<file path="src/rtl/fd48_pkg.sv">
// Shared types and constants for the fd48 register-bank controllers.
package fd48_pkg;

    localparam int unsigned FD48_WIDTH = 8;
    localparam int unsigned FD48_CNT_W = 4;
    localparam int unsigned FD48_IDX_W = 3;

    typedef enum logic [1:0] {
        IDLE   = 2'd0,
        WRITE  = 2'd1,
        PRESET = 2'd2,
        PDONE  = 2'd3
    } state_t;

endpackage

</file>
<file path="src/rtl/rr_pick.sv">
// Combinational round-robin selector: first set request at or above ptr, with wrap.
module rr_pick
    import fd48_pkg::*;
#(
    parameter int unsigned N = 4
) (
    input  logic [N-1:0]            req,
    input  logic [FD48_IDX_W-1:0]   ptr,
    output logic [N-1:0]            gnt,
    output logic [FD48_IDX_W-1:0]   idx,
    output logic                    valid
);

    localparam int unsigned SW = (N > 1) ? $clog2(N) : 1;

    always_comb begin
        gnt   = '0;
        idx   = '0;
        valid = 1'b0;
        for (int unsigned off = 0; off < N; off++) begin
            int unsigned pos;
            logic [SW-1:0] sel;
            pos = 32'(ptr) + off;
            if (pos >= N) begin
                pos = pos - N;
            end
            sel = SW'(pos);
            if (!valid && req[sel]) begin
                gnt[sel] = 1'b1;
                idx      = FD48_IDX_W'(pos);
                valid    = 1'b1;
            end
        end
    end

endmodule

</file>
<file path="src/rtl/fd48_bank_arbiter.sv">
// Round-robin write arbiter and preset sequencer for one shared 8-bit preset-able flop bank.
module fd48_bank_arbiter
    import fd48_pkg::*;
#(
    parameter int unsigned N             = 4,
    parameter int unsigned WIDTH         = FD48_WIDTH,
    parameter int unsigned PRESET_CYCLES = 2,
    parameter bit          RESET_PRESET  = 1'b1
) (
    input  logic                   CP,
    input  logic                   RST,
    input  logic [N-1:0]           REQ,
    input  logic [N*WIDTH-1:0]     WDATA,
    output logic [N-1:0]           ACK,
    output logic [FD48_IDX_W-1:0]  GNT_ID,
    input  logic                   PRESET_REQ,
    output logic                   PRESET_ACK,
    output logic                   BUSY,
    input  logic [WIDTH-1:0]       BANK_Q,
    output logic [WIDTH-1:0]       BANK_D,
    output logic                   BANK_SD
);

    localparam int unsigned SW = (N > 1) ? $clog2(N) : 1;

    state_t                  state_q, state_d;
    logic [FD48_IDX_W-1:0]   ptr_q, ptr_d;
    logic [FD48_CNT_W-1:0]   cnt_q, cnt_d;
    logic [WIDTH-1:0]        wdata_q, wdata_d;
    logic                    rst_pre_q, rst_pre_d;
    logic [N-1:0]            ack_d;
    logic [FD48_IDX_W-1:0]   gnt_d;
    logic                    pack_d;
    logic                    sd_d;

    logic [N-1:0]            pick_gnt;
    logic [FD48_IDX_W-1:0]   pick_idx;
    logic                    pick_valid;
    logic [WIDTH-1:0]        wd [N];

    for (genvar i = 0; i < N; i++) begin : g_slice
        assign wd[i] = WDATA[i*WIDTH +: WIDTH];
    end

    rr_pick #(.N(N)) u_pick (
        .req   (REQ),
        .ptr   (ptr_q),
        .gnt   (pick_gnt),
        .idx   (pick_idx),
        .valid (pick_valid)
    );

    // Bank recirculates its own Q except during the single write cycle.
    assign BANK_D = (state_q == WRITE) ? wdata_q : BANK_Q;
    assign BUSY   = (state_q != IDLE);

    always_ff @(posedge CP) begin
        if (RST) begin
            state_q    <= IDLE;
            ptr_q      <= '0;
            cnt_q      <= '0;
            wdata_q    <= '0;
            rst_pre_q  <= RESET_PRESET;
            ACK        <= '0;
            GNT_ID     <= '0;
            PRESET_ACK <= 1'b0;
            BANK_SD    <= 1'b1;
        end else begin
            state_q    <= state_d;
            ptr_q      <= ptr_d;
            cnt_q      <= cnt_d;
            wdata_q    <= wdata_d;
            rst_pre_q  <= rst_pre_d;
            ACK        <= ack_d;
            GNT_ID     <= gnt_d;
            PRESET_ACK <= pack_d;
            BANK_SD    <= sd_d;
        end
    end

    always_comb begin
        state_d   = state_q;
        ptr_d     = ptr_q;
        cnt_d     = cnt_q;
        wdata_d   = wdata_q;
        rst_pre_d = rst_pre_q;
        ack_d     = '0;
        gnt_d     = GNT_ID;
        pack_d    = 1'b0;
        sd_d      = 1'b1;
        case (state_q)
            IDLE: begin
                // A pending post-reset preset or an explicit request beats writes.
                if (rst_pre_q || PRESET_REQ) begin
                    state_d   = PRESET;
                    cnt_d     = '0;
                    sd_d      = 1'b0;
                    rst_pre_d = 1'b0;
                end else if (pick_valid) begin
                    state_d = WRITE;
                    ack_d   = pick_gnt;
                    gnt_d   = pick_idx;
                    wdata_d = wd[SW'(pick_idx)];
                end
            end
            WRITE: begin
                state_d = IDLE;
                ptr_d   = (GNT_ID == FD48_IDX_W'(N - 1)) ? '0 : GNT_ID + 3'd1;
            end
            PRESET: begin
                if (cnt_q == FD48_CNT_W'(PRESET_CYCLES - 1)) begin
                    state_d = PDONE;
                    pack_d  = 1'b1;
                end else begin
                    cnt_d = cnt_q + 1'b1;
                    sd_d  = 1'b0;
                end
            end
            PDONE: begin
                state_d = IDLE;
                cnt_d   = '0;
            end
            default: state_d = IDLE;
        endcase
    end

endmodule

</file>
<file path="config.mk">
export PLATFORM = asap7
export DESIGN_NAME = fd48_bank_arbiter
export DESIGN_NICKNAME = d
export VERILOG_FILES = /design/src/rtl/fd48_pkg.sv /design/src/rtl/rr_pick.sv /design/src/rtl/fd48_bank_arbiter.sv
export SDC_FILE = /design/constraint.sdc
export NUM_CORES = 1
export LEC_CHECK = 0
export ABC_AREA = 1
export BUFFER_PORTS_ARGS = -buffer_cell BUFx2_ASAP7_75t_R
export CAP_MARGIN = 20
export CORE_MARGIN = 1
export CORE_UTILIZATION = 55
export CORNER = BC
export CTS_CLUSTER_SIZE = 8
export DETAILED_ROUTE_END_ITERATION = 16
export GPL_TIMING_DRIVEN = 0
export PLACE_DENSITY = 0.8
export SYNTH_ARGS = -nofsm -noshare
export SYNTH_HDL_FRONTEND = slang
export SYNTH_SLANG_ARGS = --single-unit
</file>
<file path="constraint.sdc">
# times in ps, capacitances in fF
create_clock -name CP -period 270 [get_ports CP]
set_clock_uncertainty 10 [all_clocks]
set_input_delay 67.5 -clock CP [delete_from_list [all_inputs] [get_ports CP]]
set_output_delay 67.5 -clock CP [all_outputs]
set_load 1 [all_outputs]
</file>
==> impl_metrics.ini, run 1 <==
[timing]
final_min_period_over_clock_period = 0.975
period_minus_slack_ps = 263
report.final.setup_viol = 0
tightest_slew_ps = 54.3
worst_slew_margin_rel = 0.830
timing.fmax_mhz = 3800
timing_max_transition_violations_final = 0
timing.final.hold_violations = 0

[power_and_ir_drop]
p_leak_nw = 27.3
total_power_mw = 0.594
pwr_dens_mw_per_mm2 = 13800
ir_worst_vdd_mv = 4.70

[synth]
synth_simple_gate_area_share = 0.348
yosys_warnings = 1
syn-mean-instance-area_um2 = 0.114
post_synth_inst_count = 292
postSynthRegisterBits = 27
main_combinational_cell_family_by_area_after_synthesis = simple AND/OR/NAND/NOR gates
synth_compound_gate_area_share = 0.311
fraction_of_the_mapped_netlist_area_in_adder_cells = 0
synthesis.area_um2 = 33.3
synth_xor_xnor_area_share = 0.0144
yosysUniqueCellTypes = 30
synth_sequential_area_ratio = 0.236
total_nets_after_synthesis = 339

[routing]
routed-wl-m4_um = 67
average_routed_wire_per_standard_cell_um = 1.60
route.vias.total = 2792
drcViolationCount = 0
totalWireLength_um = 694
drt-initial-drc-count = 32
wl_m2_um = 255
detailedRoute.firstPassIterationCount = 3
route.antenna.remaining_nets = 0
via_per_inst = 6.42
m3_wirelength_um = 342

[layout]
area.growth.synth_to_final_pct = 29.0
most-common-layout-cells = BUFx2_ASAP7_75t_R, NOR2x1_ASAP7_75t_R, INVx1_ASAP7_75t_R
layout.core_utilization = 0.737
final_net_count = 427
final_common_cell = BUFx2_ASAP7_75t_R
multi_input_comb_area_um2 = 23.1
insertedDiodeCount = 0
n_fill_cell = 299
layout.area.seq_um2 = 7.87
post_route_cells_drive_above_1_share = 0.354

[grt]
grt_overflow_total = 0
grt_pass1_vias = 2519
grt_start_max_net_pins = 17
wire_length_of_the_first_global_routing_pass_mm = 1.06
grt_util_all_layers = 0.0826

[worst_setup_path]
critical_path.cell_chain = BUFx6f > BUFx6f > NOR2x1 > NOR2x1 > NOR2x1 > OAI21x1 > NAND3x2 > BUFx4f > NAND3x1 > AOI21x1 > NOR2x1 > AOI21x1
path_common_cell = NOR2x1_ASAP7_75t_R
crit_path_start_kind = flop
critical_path_arrival_ps = 283
critical_path.max_stage_delay_ps = 44
timing.critical_path.fanout_max = 10
timing.critical_path.to_type = flop
cp_data_required_time_ps = 290
setup_cp_type = reg -> reg
slowest_stage = DFFHQNx1_ASAP7_75t_R

[placement]
place.detailed.hpwl_um = 529
gpl.final_weighted_congestion = 0.561
portBuffers = 64

[die]
design.portCount = 65
die-area_um2 = 95.8
fp.dieH_um = 9.79
horiz_die_dim_um = 9.79
coreArea_um2 = 58.4
initial_utilization = 0.571
rows = 28

[clock_tree]
clockBufferDepth = 2
cts.root.buffer_cell = BUFx2_ASAP7_75t_R
cts.reportedPaths.clkPinSlew_ps = 37
worstSkewPairLatency_ps = 39
cts_hold_repair.buffers = 0
cts_sinks = 27
tritoncts = built
ctsHtreeMaxLevel = 1
numCtsBuffers = 3

[run]
drv_cap = 0

[worst_hold_path]
hold_class = reg -> reg

[run_status]
status = finished clean
[per-layer routing]
metal,part of all wire,global-route usage,up-vias
M4,0.097,0.0327,32
M3,0.49,0.170,159
M6,0,0,0
M2,0.37,0.172,1466
M5,0.042,0.0258,0
M7,0,0,-
M1,-,-,1135
[kinds of logic (layout without fill, tap and decap cells)]
group                  count (synthesis)  after routing
AND/OR/NAND/NOR                      116            116
AO/OA/AOI/OAI                         95             95
buffers and inverters                 51            138
flip-flops                            27             27
XOR/XNOR                               3              3
[worst max-delay path, delay by kind of cell (launching register included)]
family | cells | cell delay [ps]
AND/OR/NAND/NOR | 6 | 95
buffers and inverters | 3 | 62
flip-flops | 1 | 44
AO/OA/AOI/OAI | 3 | 37
[power breakdown]
group	internal [mW]	leakage (nW)	switching (mW)
clock network	0.0649	0.587	0.0498
logic	0.124	22.3	0.181
registers	0.167	4.38	0.00733
[synth_stat cells]
cell                  count  area share
AOI21x1_ASAP7_75t_R      23       0.080
AO21x1_ASAP7_75t_R       25       0.066
OAI22x1_ASAP7_75t_R       1      0.0044
BUFx4f_ASAP7_75t_R        1      0.0035
NAND2x1_ASAP7_75t_R      31       0.081
NOR3x1_ASAP7_75t_R        3       0.014
AOI211x1_ASAP7_75t_R      1      0.0052
AND2x2_ASAP7_75t_R        4       0.010
OR3x1_ASAP7_75t_R         1      0.0026
BUFx6f_ASAP7_75t_R        2      0.0087
OAI21x1_ASAP7_75t_R      28       0.098
DFFHQNx1_ASAP7_75t_R     27        0.24
NOR2x1_ASAP7_75t_R       45        0.12
INVx2_ASAP7_75t_R         1      0.0017
NOR2x2_ASAP7_75t_R        2      0.0087
AND3x1_ASAP7_75t_R       14       0.037
XNOR2x2_ASAP7_75t_R       1      0.0048
AOI22x1_ASAP7_75t_R       1      0.0044
XOR2x2_ASAP7_75t_R        2      0.0096
OA21x2_ASAP7_75t_R       11       0.034
AO221x1_ASAP7_75t_R       2      0.0087
AO32x1_ASAP7_75t_R        2      0.0070
NAND2x2_ASAP7_75t_R       2      0.0087
BUFx3_ASAP7_75t_R         2      0.0052
INVx1_ASAP7_75t_R        39       0.051
OA211x2_ASAP7_75t_R       1      0.0035
BUFx12f_ASAP7_75t_R       1      0.0079
INVx5_ASAP7_75t_R         1      0.0031
NAND3x1_ASAP7_75t_R      14       0.067
BUFx2_ASAP7_75t_R         4      0.0087
[cell type report]
| cell class | count | area share |
|---|---|---|
| Clock buffer | 4 | 0.0152 |
| Sequential cell | 27 | 0.183 |
| Tap cell | 56 | 0.0380 |
| Inverter | 41 | 0.0444 |
| Multi-Input combinational cell | 214 | 0.538 |
| Buffer | 10 | 0.0312 |
| Timing Repair Buffer | 83 | 0.150 |
[worst paths after layout]
check / start / end / slack [ps] / cells past startpoint
max: ptr_q[0] / wdata_q[3] / 7 / 12
min reg2reg: rst_pre_q / rst_pre_q / 36 / 2
min: rst_pre_q / rst_pre_q / 36 / 2
max reg2reg: ptr_q[0] / wdata_q[3] / 7 / 12
[what timing repair did]
action / CTS / global route
setup buffers: 7 / 12
pin swaps: 3 / 9
resized for setup: 7 / 13
endpoints found under the setup margin: 16 / 15
[per-stage QoR]
stage	instances	setup TNS (ps)	setup WS (ps)	hold slack [ps]	area [um2]
6_report	435	0	6.84	36.1	43.0
3_3_place_gp	412	-172	-19.1	34.2	39.6
5_1_grt	435	-19.3	-4.75	37.4	43.0
2_1_floorplan	292	0	15.1	33.2	33.3
4_1_cts	423	0	0.170	36.2	41.2
3_5_place_dp	412	-188	-20.9	34.4	39.6
[sequential cells by signal, indices dropped and copies added, names as in the netlist]
register and count:
ACK 4, BANK_SD 1, GNT_ID 3, PRESET_ACK 1, cnt_q 4, ptr_q 3, rst_pre_q 1, state_q 2
wdata_q 8
Note: power is estimated with default switching activity, not from simulation.
==> inputs of run 2 (changes only) <==
--- a/config.mk
+++ b/config.mk
@@ -14,7 +14,7 @@
 export CTS_CLUSTER_SIZE = 8
 export DETAILED_ROUTE_END_ITERATION = 16
 export GPL_TIMING_DRIVEN = 0
-export PLACE_DENSITY = 0.8
+export PLACE_DENSITY = 0.87
 export SYNTH_ARGS = -nofsm -noshare
 export SYNTH_HDL_FRONTEND = slang
 export SYNTH_SLANG_ARGS = --single-unit
==> impl_metrics.ini, run 2 (synthesis results as in run 1) <==
[power_and_ir_drop]
p_leak_nw = 26.4
ir_worst_vdd_mv = 3.24
pwr_dens_mw_per_mm2 = 13200

[grt]
grt_util_all_layers = 0.0881
grt_start_max_net_pins = 16
grt_pass1_vias = 2634
wire_length_of_the_first_global_routing_pass_mm = 1.13
grt_overflow_total = 0

[routing]
detailedRoute.firstPassIterationCount = 3
route.antenna.remaining_nets = 0
drcViolationCount = 0
drt-initial-drc-count = 35
m3_wirelength_um = 337
route.vias.total = 2710
via_per_inst = 6.27
totalWireLength_um = 680
wl_m2_um = 250
routed-wl-m4_um = 54
average_routed_wire_per_standard_cell_um = 1.57

[layout]
largest-register = wdata_q
area.growth.synth_to_final_pct = 27.1
final_net_count = 424
layout.core_utilization = 0.726
largest_register_ffs = 8
final_common_cell = BUFx2_ASAP7_75t_R
insertedDiodeCount = 0
most-common-layout-cells = BUFx2_ASAP7_75t_R, NOR2x1_ASAP7_75t_R, INVx1_ASAP7_75t_R
n_fill_cell = 300
top_regs = wdata_q: 8 flops, ACK: 4 flops, cnt_q: 4 flops
post_route_cells_drive_above_1_share = 0.340

[worst_setup_path]
worst_r2r_path_depth = 12
timing.critical_path.fanout_max = 10
crit_path_start_kind = flop
cp_data_required_time_ps = 290
critical_path_arrival_ps = 281
timing.critical_path.to_type = flop
setup_cp_type = reg -> reg

[clock_tree]
clockBufferDepth = 2
cts_sinks = 27
cts.root.buffer_cell = BUFx2_ASAP7_75t_R
ctsHtreeMaxLevel = 1
tritoncts = built
worstSkewPairLatency_ps = 38
cts.reportedPaths.clkPinSlew_ps = 34
cts_hold_repair.buffers = 0
numCtsBuffers = 3

[placement]
portBuffers = 64
place_ws_ps = -20.5
gpl.final_weighted_congestion = 0.543
place.detailed.hpwl_um = 564

[run_status]
status = finished clean

[timing]
setup_ws_ps = 8.89
final_min_period_over_clock_period = 0.967
timing.fmax_mhz = 3830
worst_slew_margin_rel = 0.836
tightest_slew_ps = 52.6
timing.final.hold_violations = 0
period_minus_slack_ps = 261
report.final.setup_viol = 0
timing_max_transition_violations_final = 0

[die]
fp.dieH_um = 9.79
initial_utilization = 0.571
rows = 28
design.portCount = 65
horiz_die_dim_um = 9.79
die-area_um2 = 95.8
coreArea_um2 = 58.4

[run]
drv_cap = 0

[worst_hold_path]
hold_depth = 2
hold_class = reg -> reg
[run 2: final cells by class]
class	instances	area [um2]	share of cell area
Multi-Input combinational cell	214	23.1	0.545
Inverter	41	1.90	0.0447
Clock buffer	4	0.452	0.0107
Buffer	10	1.25	0.0296
Tap cell	56	1.63	0.0385
Sequential cell	27	7.87	0.186
Timing Repair Buffer	80	6.18	0.146
[run 2: metal layers]
layer	GRT usage	up-vias	share of wire
M1	-	1129	-
M2	0.196	1378	0.37
M3	0.176	161	0.50
M4	0.0180	42	0.079
M5	0.0371	0	0.056
M6	0	0	0
M7	0	-	0
[run 2: report_power, final]
part           internal, mW  leakage (nW)  total, mW  switching (mW)
Sequential            0.167          4.38      0.174         0.00702
Combinational         0.118          21.6      0.296           0.178
Clock                0.0406         0.359     0.0874          0.0468
[run 2: path summary, 6_finish.rpt]
| kind | startpoint | endpoint | slack, ps |
|---|---|---|---|
| max | ptr_q[0] | wdata_q[6] | 9 |
| min | rst_pre_q | rst_pre_q | 36 |
| max reg2reg | ptr_q[0] | wdata_q[6] | 9 |
| min reg2reg | rst_pre_q | rst_pre_q | 36 |
[run 2: critical path: stages (launching register included)]
cell and delay (ps):
DFFHQNx1_ASAP7_75t_R 42, BUFx6f_ASAP7_75t_R 19, INVx6_ASAP7_75t_R 13, NOR2x1_ASAP7_75t_R 14, NOR2x1_ASAP7_75t_R 18, NOR2x1_ASAP7_75t_R 17, OAI21x1_ASAP7_75t_R 18, NOR2x1_ASAP7_75t_R 17
NOR2x2_ASAP7_75t_R 15, BUFx4f_ASAP7_75t_R 23, OA21x2_ASAP7_75t_R 21, OAI21x1_ASAP7_75t_R 9, NOR2x1_ASAP7_75t_R 8
[run 2: per-stage QoR]
step / setup TNS (ps) / instance area (um2) / power [mW] / cells / hold WS [ps]
final: 0 / 42.4 / 0.557 / 432 / 35.7
after global routing: -10.7 / 42.4 / 0.574 / 432 / 38.5
after CTS: 0 / 40.8 / 0.537 / 421 / 35.9
after detailed placement: -181 / 39.6 / 0.443 / 412 / 34.4
after global placement: -162 / 39.6 / 0.440 / 412 / 34.2
after floorplan: 0 / 33.3 / 0.397 / 292 / 33.2
[run 2: repair_timing]
action / 4_1_cts / 5_1_grt
pin swaps: 3 / 6
endpoints found under the setup margin: 16 / 14
gates resized for setup: 6 / 9
setup buffers: 5 / 11
==> inputs of run 3 (changes only) <==
--- a/config.mk
+++ b/config.mk
@@ -9,12 +9,13 @@
 export BUFFER_PORTS_ARGS = -buffer_cell BUFx2_ASAP7_75t_R
 export CAP_MARGIN = 20
 export CORE_MARGIN = 1
-export CORE_UTILIZATION = 55
+export CORE_UTILIZATION = 35
 export CORNER = BC
 export CTS_CLUSTER_SIZE = 8
 export DETAILED_ROUTE_END_ITERATION = 16
 export GPL_TIMING_DRIVEN = 0
-export PLACE_DENSITY = 0.87
+export PLACE_DENSITY = 0.62
 export SYNTH_ARGS = -nofsm -noshare
 export SYNTH_HDL_FRONTEND = slang
 export SYNTH_SLANG_ARGS = --single-unit
+export TNS_END_PERCENT = 100
==> impl_metrics.ini, run 3 (synthesis results as in run 1) <==
[run_status]
status = finished clean

[power_and_ir_drop]
total_power_mw = 0.534
p_leak_nw = 26.3
ir_worst_vdd_mv = 2.96
switching_power_mw = 0.229
power.share.switching = 0.430
seq_power_share = 0.325
combinational_share_of_power = 0.553
pwr_dens_mw_per_mm2 = 12500
internal_power_contribution_mw = 0.304
clockPowerShare = 0.121

[grt]
wire_length_of_the_first_global_routing_pass_mm = 1.13
grt_util_all_layers = 0.0614
grt_overflow_total = 0
grt_start_max_net_pins = 15
grt_pass1_vias = 2618

[worst_hold_path]
hold_class = reg -> reg

[placement]
dpl.cell_count = 426
post_dp_cell_area_um2 = 40.1
gpl.final_weighted_congestion = 0.538
portBuffers = 64
place_ws_ps = -22.4
place.detailed.hpwl_um = 558

[worst_setup_path]
setup_cp_type = reg -> out
timing.critical_path.fanout_max = 5
r2r_slack_ps = 11
crit_path_start_kind = flop
timing.critical_path.to_type = output pin
regToRegStartpoint = ptr_q[0]
critical_path.cell_chain = BUFx3 > INVx1 > NOR2x1 > INVx2 > BUFx3 > NOR2x1 > AO21x1 > BUFx2
cp_num_buf_inv = 5
critical_path.max_stage_delay_ps = 39
critical_path_arrival_ps = 186
crit_family = buffers and inverters
cp_num_cells = 8
slowest_stage = DFFHQNx1_ASAP7_75t_R
worst_r2r_endpoint = wdata_q[7]
timing.critical_path.to = BANK_D[2]
cp_data_required_time_ps = 193
timing.critical_path.from = state_q[1]
worst_r2r_path_depth = 13

[timing]
timing.final.hold_violations = 0
grt_setup_unrepaired = true
timing_max_transition_violations_final = 0
timing.fmax_mhz = 3800
tightest_slew_ps = 51.0
period_minus_slack_ps = 263
setup_ws_ps = 6.95
holdWs_ps = 35.7
worst_slew_margin_rel = 0.841
fin_tns_setup_ps = 0
report.final.setup_viol = 0
final_min_period_over_clock_period = 0.974

[die]
design.portCount = 65
initial_utilization = 0.363
fp.dieH_um = 11.8
horiz_die_dim_um = 11.8
coreArea_um2 = 91.9
die-area_um2 = 138
rows = 35

[clock_tree]
cts.reportedPaths.clkPinSlew_ps = 32
clockBufferDepth = 2
numCtsBuffers = 3
cts_sinks = 27
worstSkewPairLatency_ps = 38
cts_hold_repair.buffers = 0
cts.root.buffer_cell = BUFx2_ASAP7_75t_R
tritoncts = built
ctsHtreeMaxLevel = 1

[layout]
most-common-layout-cells = BUFx2_ASAP7_75t_R, NOR2x1_ASAP7_75t_R, INVx1_ASAP7_75t_R
post_route_cells_drive_above_1_share = 0.351
top_regs = wdata_q: 8 flops, ACK: 4 flops, cnt_q: 4 flops
layout.core_utilization = 0.465
area.growth.synth_to_final_pct = 28.2
insertedDiodeCount = 0
fin_cells = 446
final_common_cell = BUFx2_ASAP7_75t_R
final_net_count = 424
n_fill_cell = 517
post-route-cell-area_um2 = 42.7
largest_register_ffs = 8
largest-register = wdata_q

[routing]
drt-initial-drc-count = 31
drcViolationCount = 0
route.vias.total = 2682
detailedRoute.firstPassIterationCount = 3
totalWireLength_um = 684
via_per_inst = 6.01
average_routed_wire_per_standard_cell_um = 1.53
route.antenna.remaining_nets = 0

[run]
drv_cap = 0
==> run 3: layout make-up <==
class | instances | area (um2) | area share
Tap cell | 70 | 2.04 | 0.0478
Inverter | 41 | 1.90 | 0.0444
Sequential cell | 27 | 7.87 | 0.184
Timing Repair Buffer | 80 | 6.12 | 0.143
Clock buffer | 4 | 0.292 | 0.00682
Buffer | 10 | 1.25 | 0.0293
Multi-Input combinational cell | 214 | 23.3 | 0.544
==> run 3: power by group through the flow <==
stage / logic [mW] / registers (mW) / clock network, mW
after detailed placement: 0.264 / 0.180 / 0
after global placement: 0.263 / 0.179 / 0
final: 0.296 / 0.174 / 0.0648
after global routing: 0.310 / 0.174 / 0.0700
after floorplan: 0.218 / 0.179 / 0
after CTS: 0.273 / 0.174 / 0.0660
==> run 3: worst min path at each step <==
| stage | startpoint | endpoint | slack (ps) | depth (start not counted) |
|---|---|---|---|---|
| after floorplan | rst_pre_q | rst_pre_q | 33 | 2 |
| after global placement | rst_pre_q | rst_pre_q | 34 | 2 |
| after detailed placement | rst_pre_q | rst_pre_q | 34 | 2 |
| after CTS | rst_pre_q | rst_pre_q | 36 | 2 |
| after global routing | rst_pre_q | rst_pre_q | 39 | 2 |
| final | rst_pre_q | rst_pre_q | 36 | 2 |
==> run 3: what timing repair did <==
action                     in CTS  in global routing
setup endpoints to repair      16                 14
setup buffers                   5                 11
gates cloned                    0                  0
gates resized for setup         4                 14
pin swaps                       5                  7
==> run 3: worst register-to-register path: cells and delay by family (launching register included) <==
kind	cells	stage delay (ps)
AOI/OAI and AO/OA	3	34
buffers and inverters	3	46
DFF	1	43
and+or+nand+nor	7	120
==> run 3: routing by layer <==
layer / up-vias / track usage / wire length [um]
M6: 0 / 0 / 0
M5: 0 / 0.0151 / 31
M3: 131 / 0.116 / 317
M7: - / 0 / 0
M1: 1129 / - / -
M2: 1391 / 0.137 / 263
M4: 31 / 0.0313 / 72
